### config.mk
export PLATFORM = ihp-sg13g2
export DESIGN_NAME = x2_lane_sequencer_flat
export DESIGN_NICKNAME = d
export VERILOG_FILES = /design/src/rtl/x2_lane_sequencer_if.sv /design/src/rtl/x2_lane_sequencer.sv /design/src/flat_wrapper.sv
export SDC_FILE = /design/constraint.sdc
export NUM_CORES = 2
export LEC_CHECK = 0
export ABC_AREA = 0
export BUFFER_PORTS_ARGS = -buffer_cell sg13g2_buf_4
export CAP_MARGIN = 40
export CORE_MARGIN = 20
export CORE_UTILIZATION = 56
export CTS_CLUSTER_DIAMETER = 50
export DETAILED_ROUTE_END_ITERATION = 8
export PLACE_DENSITY = 0.83
export SYNTH_ARGS = -nofsm -noshare
export SYNTH_HDL_FRONTEND = slang
export SYNTH_SLANG_ARGS = --single-unit
### constraint.sdc
create_clock -name clk -period 1.25 [get_ports clk]
set_clock_uncertainty 0.05 [all_clocks]
set_input_delay 0.125 -clock clk [delete_from_list [all_inputs] [get_ports clk]]
set_output_delay 0.125 -clock clk [all_outputs]
set_load 0.01 [all_outputs]
### src/rtl/x2_lane_sequencer_if.sv
// Producer/consumer handshake bundle for the lane sequencer.
// The sequencer connects through the slave modport; the driving side uses master.
interface x2_lane_sequencer_if #(
   parameter int WIDTH = 100
);
   logic             in_valid;
   logic             in_ready;
   logic [WIDTH-1:0] in_data;
   logic             out_valid;
   logic             out_ready;
   logic [WIDTH-1:0] out_data;

   modport master (
      output in_valid, in_data, out_ready,
      input  in_ready, out_valid, out_data
   );

   modport slave (
      input  in_valid, in_data, out_ready,
      output in_ready, out_valid, out_data
   );
endinterface

### src/rtl/x2_lane_sequencer.sv
// Time-multiplexed scale-by-constant window: shifts in one word, then sweeps
// every lane through a single shared multiplier before presenting the last lane.
//
// state   | meaning
// --------+----------------------------------------------------------
// S_IDLE  | waiting for a word; in_ready high
// S_SWEEP | scaling window[lane_idx] by FACTOR, one lane per cycle
// S_EMIT  | out_valid high, window[LANES-1] held until out_ready
module x2_lane_sequencer #(
   parameter int WIDTH  = 100,
   parameter int LANES  = 10,
   parameter int FACTOR = 2,
   localparam int IW    = (LANES > 1) ? $clog2(LANES) : 1
) (
   input  logic                   clk,
   input  logic                   rst,
   input  logic                   clear,
   x2_lane_sequencer_if.slave     bus,
   output logic                   busy,
   output logic [IW-1:0]          lane_idx
);

   typedef enum logic [1:0] {
      S_IDLE  = 2'd0,
      S_SWEEP = 2'd1,
      S_EMIT  = 2'd2
   } state_t;

   localparam logic [WIDTH-1:0] FACTOR_W  = WIDTH'(FACTOR);
   localparam logic [IW-1:0]    LAST_LANE = IW'(LANES - 1);

   state_t           state_q, state_d;
   logic [IW-1:0]    lane_q, lane_d;
   logic [WIDTH-1:0] win_q [LANES];
   logic [WIDTH-1:0] prod;
   logic             accept;
   logic             sweep_we;
   logic             in_ready_c;
   logic             out_valid_c;

   // The one shared multiplier; the product is truncated to WIDTH bits.
   assign prod = win_q[lane_q] * FACTOR_W;

   always_comb begin
      state_d     = state_q;
      lane_d      = lane_q;
      in_ready_c  = 1'b0;
      out_valid_c = 1'b0;
      sweep_we    = 1'b0;
      case (state_q)
         S_IDLE: in_ready_c = 1'b1;
         S_SWEEP: begin
            sweep_we = 1'b1;
            if (lane_q == LAST_LANE) begin
               state_d = S_EMIT;
               lane_d  = '0;
            end else begin
               lane_d = lane_q + IW'(1);
            end
         end
         S_EMIT: begin
            out_valid_c = 1'b1;
            in_ready_c  = bus.out_ready;
            if (bus.out_ready) state_d = S_IDLE;
         end
         default: state_d = S_IDLE;
      endcase
      in_ready_c = in_ready_c && rst && !clear;
      accept     = bus.in_valid && in_ready_c;
      if (accept) begin
         state_d = S_SWEEP;
         lane_d  = '0;
      end
      // A flush wins over every handshake and drops a pending result.
      if (clear) begin
         state_d     = S_IDLE;
         lane_d      = '0;
         out_valid_c = 1'b0;
         sweep_we    = 1'b0;
      end
   end

   always_ff @(posedge clk or negedge rst) begin
      if (!rst) begin
         state_q <= S_IDLE;
         lane_q  <= '0;
      end else begin
         state_q <= state_d;
         lane_q  <= lane_d;
      end
   end

   always_ff @(posedge clk or negedge rst) begin
      if (!rst) begin
         for (int i = 0; i < LANES; i++) win_q[i] <= '0;
      end else if (clear) begin
         for (int i = 0; i < LANES; i++) win_q[i] <= '0;
      end else if (accept) begin
         win_q[0] <= bus.in_data;
         for (int i = 1; i < LANES; i++) win_q[i] <= win_q[i-1];
      end else if (sweep_we) begin
         win_q[lane_q] <= prod;
      end
   end

   assign bus.in_ready  = in_ready_c;
   assign bus.out_valid = out_valid_c;
   assign bus.out_data  = win_q[LANES-1];
   assign busy          = (state_q != S_IDLE);
   assign lane_idx      = lane_q;

endmodule

### src/flat_wrapper.sv
// flat-port wrapper written by rule: the top's interface ports become plain ports
module x2_lane_sequencer_flat 
#(
   parameter int WIDTH  = 100,
   parameter int LANES  = 10,
   parameter int FACTOR = 2,
   localparam int IW    = (LANES > 1) ? $clog2(LANES) : 1
)
  (clk, rst, clear, busy, lane_idx, bus_in_valid, bus_in_data, bus_out_ready, bus_in_ready, bus_out_valid, bus_out_data);
  x2_lane_sequencer_if #(.WIDTH(WIDTH)) bus_i ();
  input  logic clk;
  input  logic rst;
  input  logic clear;
  output logic busy;
  output logic [IW-1:0] lane_idx;
  input wire logic [$bits(bus_i.in_valid)-1:0] bus_in_valid;
  input wire logic [$bits(bus_i.in_data)-1:0] bus_in_data;
  input wire logic [$bits(bus_i.out_ready)-1:0] bus_out_ready;
  output wire logic [$bits(bus_i.in_ready)-1:0] bus_in_ready;
  output wire logic [$bits(bus_i.out_valid)-1:0] bus_out_valid;
  output wire logic [$bits(bus_i.out_data)-1:0] bus_out_data;
  assign bus_i.in_valid = bus_in_valid;
  assign bus_i.in_data = bus_in_data;
  assign bus_i.out_ready = bus_out_ready;
  assign bus_in_ready = bus_i.in_ready;
  assign bus_out_valid = bus_i.out_valid;
  assign bus_out_data = bus_i.out_data;
  x2_lane_sequencer #(.WIDTH(WIDTH), .LANES(LANES), .FACTOR(FACTOR)) u_core (.clk(clk), .rst(rst), .clear(clear), .bus(bus_i), .busy(busy), .lane_idx(lane_idx));
endmodule
Word-level counts from Yosys, hierarchy flattened
Cells that the tools add are included.
{"block": "totals", "register_bits": 1006, "in_bits": 105}
{"block": "classes", "n_addsub": 1, "magnitude_cmp": 2, "eq_ne": 6, "mux": 23, "n_bitwise": 1, "n_reduce_logical": 10}
{"cell": "1000-bit 2-to-1 mux", "count": 3}
{"cell": "1000-bit bitwise mux", "count": 1}
{"cell": "100-bit binary-select mux with 4-bit select", "count": 1}
{"cell": "100-bit demux with 4-bit select", "count": 1}
{"cell": "99-bit 2-to-1 mux", "count": 2}
{"cell": "100-bit 2-to-1 mux", "count": 1}
{"cell": "4-bit 2-to-1 mux", "count": 4}
{"cell": "2-bit 2-to-1 mux", "count": 4}
{"cell": "2-bit one-hot mux with 3 select lines", "count": 1}
{"cell": "3-bit nonzero test", "count": 2}
{"cell": "5-bit >= comparator, second input constant", "count": 1}
{"cell": "5-bit by 1-bit < comparator with 1-bit output, second input constant", "count": 1}
{"cell": "4-bit NOT with 5-bit output", "count": 1}
{"cell": "4-bit by 1-bit adder with 4-bit output, second input constant", "count": 1}
{"cell": "4-bit equality test, second input constant", "count": 1}
{"cell": "1-bit logical AND", "count": 4}
{"cell": "1-bit 2-to-1 mux", "count": 4}
{"cell": "4-bit by 2-bit inequality test with 1-bit output, second input constant", "count": 1}
{"cell": "4-bit by 3-bit inequality test with 1-bit output, second input constant", "count": 1}
{"cell": "3-bit by 2-bit inequality test with 1-bit output, second input constant", "count": 1}
{"cell": "3-bit AND reduction", "count": 1}
{"cell": "2-bit by 1-bit equality test with 1-bit output, second input constant", "count": 1}
{"cell": "2-bit equality test, second input constant", "count": 1}
{"cell": "2-bit zero test", "count": 1}
{"cell": "other kinds (3)", "count": 3}

Depth between registers and ports, before layout
{"block": "depth", "ltp_word": 9, "mapped_depth": 12, "depth_no_buf": 5}

Least setup slack after synthesis
No wires, ideal clock.
{"block": "synth_timing", "path_kind": "register to register", "from": "reg u_core.lane_q[0] (netlist: u_core.lane_idx[0])", "to": "reg u_core.win_q[109] in the netlist's numbering", "setup_ns": 0.130, "arrival_time_ns": 1.131, "t_required_ns": 1.070, "path_slack_ns": -0.061, "path_stages_with_launch": 12, "n_path_buf": 6, "synth_period_minus_slack_ns": 1.311, "path_cell_list": "dfrbpq_1 > buf_8 > nor2b_2 > buf_8 > nor2b_2 > buf_8 > buf_16 > buf_16 > a22oi_1 > and3_2 > buf_8 > o21ai_1"}
{"block": "synth_via", "elab_chain_len": 9, "elab_cells_between_ends": 13, "cone_classes": "2 x order compare; 9 x mux; 1 x bitwise; 1 x reduce/logical"}
{"element": "start: declaration", "line": "x2_lane_sequencer.sv:33", "source": "logic [IW-1:0] lane_q, lane_d;"}
{"element": "start signal: assignment", "line": "x2_lane_sequencer.sv:89", "source": "lane_q <= lane_d;"}
{"element": "4-bit NOT with 5-bit output (not written as such) (*)", "line": "x2_lane_sequencer.sv:42, x2_lane_sequencer.sv:102"}
{"element": "5-bit >= comparator (not written as such) or 5-bit by 1-bit < comparator with 1-bit output (tied branches)", "line": "x2_lane_sequencer.sv:102", "source": "win_q[lane_q] <= prod;"}
{"element": "1-bit logical AND (not written as such)", "line": "x2_lane_sequencer.sv:102"}
{"element": "100-bit 2-to-1 mux (not written as such)", "line": "x2_lane_sequencer.sv:102"}
{"element": "100-bit demux with 4-bit select", "line": "x2_lane_sequencer.sv:102"}
{"element": "1000-bit bitwise mux (*)", "line": "x2_lane_sequencer.sv:102"}
{"element": "1000-bit 2-to-1 mux (*)", "line": "x2_lane_sequencer.sv:101", "source": "end else if (sweep_we) begin"}
{"element": "1000-bit 2-to-1 mux (*)", "line": "x2_lane_sequencer.sv:98", "source": "end else if (accept) begin"}
{"element": "1000-bit 2-to-1 mux (*)", "line": "x2_lane_sequencer.sv:96", "source": "end else if (clear) begin"}
{"element": "end signal: indexed assignment", "line": "x2_lane_sequencer.sv:102"}
{"element": "end: declaration", "line": "x2_lane_sequencer.sv:34", "source": "logic [WIDTH-1:0] win_q [LANES];"}
Mark *: on every way between the ends. The rest lies on a longest branch, timed or not. The select of a mux whose other input is x is not followed.
A chain may end at the register's enable or synchronous reset.

Worst setup path in the final report
{"block": "layout_timing", "from": "reg u_core.lane_q[1] (netlist: u_core.lane_idx[1])", "to": "reg u_core.win_q[104] in the netlist's numbering"}
Same word-level chain as after synthesis.

==> out/results.tsv <==
metric	value	unit
initial antenna violation count	0	
Metal2 wire length	141	mm
Fill cells	5558	
NumNets Final	6476	
Seq/Total Area, Yosys	0.510	
height of the chip	455	µm
GRT Util Overall	0.196	
Core Area	171000	µm²
Initial Util	0.565	
Buf/Inv on CP	6	
H-Tree Depth	5	
CTS max path bufs	4	
hpwl dp	201	mm
Critical Path End	u_core.win_q[104]	
worst skew pair latency	0.43	ns
global-route wire length before repair	468	mm
CP peak stage delay	0.27	ns
CTS Buf Count	194	
Final Hold Viols	0	
Metal4 routed WL	86.3	mm
max cap viols	0	
setup ws final	-0.604	ns
crit path time final	1.85	ns
Slowest-stage cell, CP	dfrbpq_2	
1st-pass router iterations	7	
diode count	0	
Reg2Reg Setup Slack	-0.60	ns
Final Setup Violations	1011	
simple-gate portion of the synthesized area	0.0586	
Levels on crit path	11	
status	finished, violations left	
post-route non-filler standard cell count	6447	
routed vias	60500	
R2R cell count	11	
routed wire length	369	mm
design area	127000	µm²
CP arrival	2.06	ns
area share of the largest cell type after synthesis	0.510	
Overflow after GRT	0	
library cells used by synthesis	36	
Peak VDD IR	0.0164	V
clk sinks	1006	
Pwr Total	90600	µW
CP max FO	8	
leakage	4.42	µW
Placement Cell Area	107000	µm²
share of post-route cells with drive strength above 1	0.266	
Reg-to-Reg End	u_core.win_q[104]	
Mean Syn Cell Area	19.7	µm²
DR iter-0 viols	10400	
RSZ-0062 raised after global routing	yes	
area leader, netlist	dfrbpq_1	
largest family of logic cells by synthesized area	compound AO/OA/AOI/OAI gates	
max_slew headroom	0.858	
Ports	212	
port bufs	211	
Min Hold Slack	0.0870	ns
cell area after synthesis	96600	µm²
final estimated routing congestion in global placement	0.529	
Rows	109	
CP endpoint kind	flip-flop	
Reg2Reg Launch Point	u_core.lane_idx[1]	
Worst EP required	1.45	ns
Worst setup SP type	flip-flop	
DR WL/cell	57.3	µm
CP Cell Sequence	buf_8 > nor2_2 > buf_1 > buf_2 > buf_8 > buf_2 > nand3_1 > o21ai_1 > a221oi_1 > buf_1 > o21ai_1	
largest net degree at the start of global routing	17	
synth warn	1	
Die Wd	455	µm
Synth area leaders	dfrbpq_1, a22oi_1, o21ai_1	
Final Util	0.741	
Primary FF master, synth	dfrbpq_1	
Syn-to-layout area delta	31.2	%
Worst path top cell family by delay	buffers and inverters	
DRC viols	0	
PD cells	714	nW/µm²
Hold WC Path Type	in2async	
failing checks	fanout limit, setup timing	
complex-gate fraction of the synthesized area	0.243	
period utilization	1.48	
max-fanout violation count	1	
TritonCTS clock tree	built	
xor/xnor share of the synthesized area	0.000301	
Setup Crit Path Kind	reg2reg	
Post-Syn Instances	4911	
Critical Path Start	u_core.lane_idx[1]	
vias in the first global route	53000	
vias per cell	9.38	
Slew @ Worst Pin	0.356	ns
DIE AREA	207000	µm²
Reg clk slew, reported paths	0.03	ns
wire length on Metal3	136	mm
FF+latch count, synth	1006	
syn_nets	5016	
final max-slew violation count	0	
mux cell area share after synthesis	0.0528	
CTS root buf	buf_16	
DP Cell Count	5821	
antenna viol nets, final	0	
Max Freq	539	MHz
Tap Count	0	
## per-stage QoR
step,setup slack [ns],TNS (ns)
6_report,-0.604,-384.14
4_1_cts,-0.319,-214.04
3_5_place_dp,-0.575,-314.68
2_1_floorplan,-0.0306,-8.10
3_3_place_gp,-0.324,-233.50
5_1_grt,-0.587,-414.86
## where the power goes
| part | total [µW] | switching [µW] | internal, µW |
|---|---|---|---|
| logic | 7590 | 3950 | 3640 |
| registers | 44200 | 214 | 44000 |
| clock network | 38800 | 12800 | 26000 |
## per-layer routing
metal   vias up  part of all wire  global-route usage
Metal1    22400                 -                   -
Metal2    28200              0.38               0.457
Metal3     9068              0.37               0.276
Metal4      809              0.23              0.0710
Metal5        -             0.018             0.00433
## placed cells by master, fill, tap and decap left out, types with 6 or more instances in the layout
cell	instances
buf_4	380
a21oi_1	71
a221oi_1	30
nor2_1	66
nor3_2	17
buf_8	544
nor2b_2	16
nor2_2	20
o21ai_1	1042
and3_2	19
and4_2	18
nor4_2	22
nor2b_1	64
nand3_1	36
dfrbpq_1	1000
buf_16	353
a22oi_1	1184
or2_1	22
mux2_1	220
nand2b_2	7
dfrbpq_2	6
a21oi_2	7
and4_1	21
dlygate4sd3_1	101
and2_1	66
mux4_1	29
inv_2	16
buf_1	595
inv_1	31
nand2_2	19
buf_2	255
inv_4	7
nand2b_1	29
nand2_1	109
## repair_timing
action | in CTS | in global routing
hold buffers | 101 | 0
setup buffers | 152 | 131
setup endpoints to repair | 1008 | 1011
resized for setup | 324 | 264
pin swaps | 211 | 252
hold endpoints to repair | 101 | 0
## registers in the layout (all words and copies together), names as in the netlist
| signal | cells |
|---|---|
| u_core.bus.out_data | 100 |
| u_core.state_q | 2 |
| u_core.lane_idx | 4 |
| u_core.win_q | 900 |
## worst register-to-register path, delay by kind of cell, from the launching register on
family / cells / stage delay [ns]
flops: 1 / 0.27
simple gates: 2 / 0.24
compound gates: 3 / 0.47
buf+inv: 6 / 0.66
## cell type report
cell class,count,area [µm²],area share
Clock inverter,40,278,0.00219
Timing Repair Buffer,1996,32600,0.257
Inverter,14,83.5,0.000658
Multi-Input combinational cell,3159,34500,0.272
Clock buffer,232,10100,0.0796
Sequential cell,1006,49300,0.389
## kinds of logic after synthesis
kind of cell / count (synthesis)
AOI/OAI and AO/OA: 2335
xor gates and xnor gates: 2
buffers and inverters: 746
DFF: 1006
muxes: 249
and+or+nand+nor: 573
## worst min-delay path by stage
stage	end	slack [ns]	depth (start not counted)
floorplan	u_core.bus.out_data[0]	0.17	0
global placement	u_core.state_q[1]	0.25	2
detailed placement	u_core.state_q[1]	0.25	2
CTS	u_core.win_q[996]	0.02	3
global route	u_core.win_q[996]	0.02	3
finish	u_core.win_q[996]	0.09	3
## cell usage after synthesis, drive strengths merged, types with 29 or more instances
master	instances
buf	732
nor2b	80
a22oi	1184
nand3	36
a221oi	30
nand2b	36
and4	39
a21oi	78
and2	71
o21ai	1042
nand2	128
dfrbpq	1006
nor2	86
mux4	29
mux2	220
(Power assumes the default switching activity.)
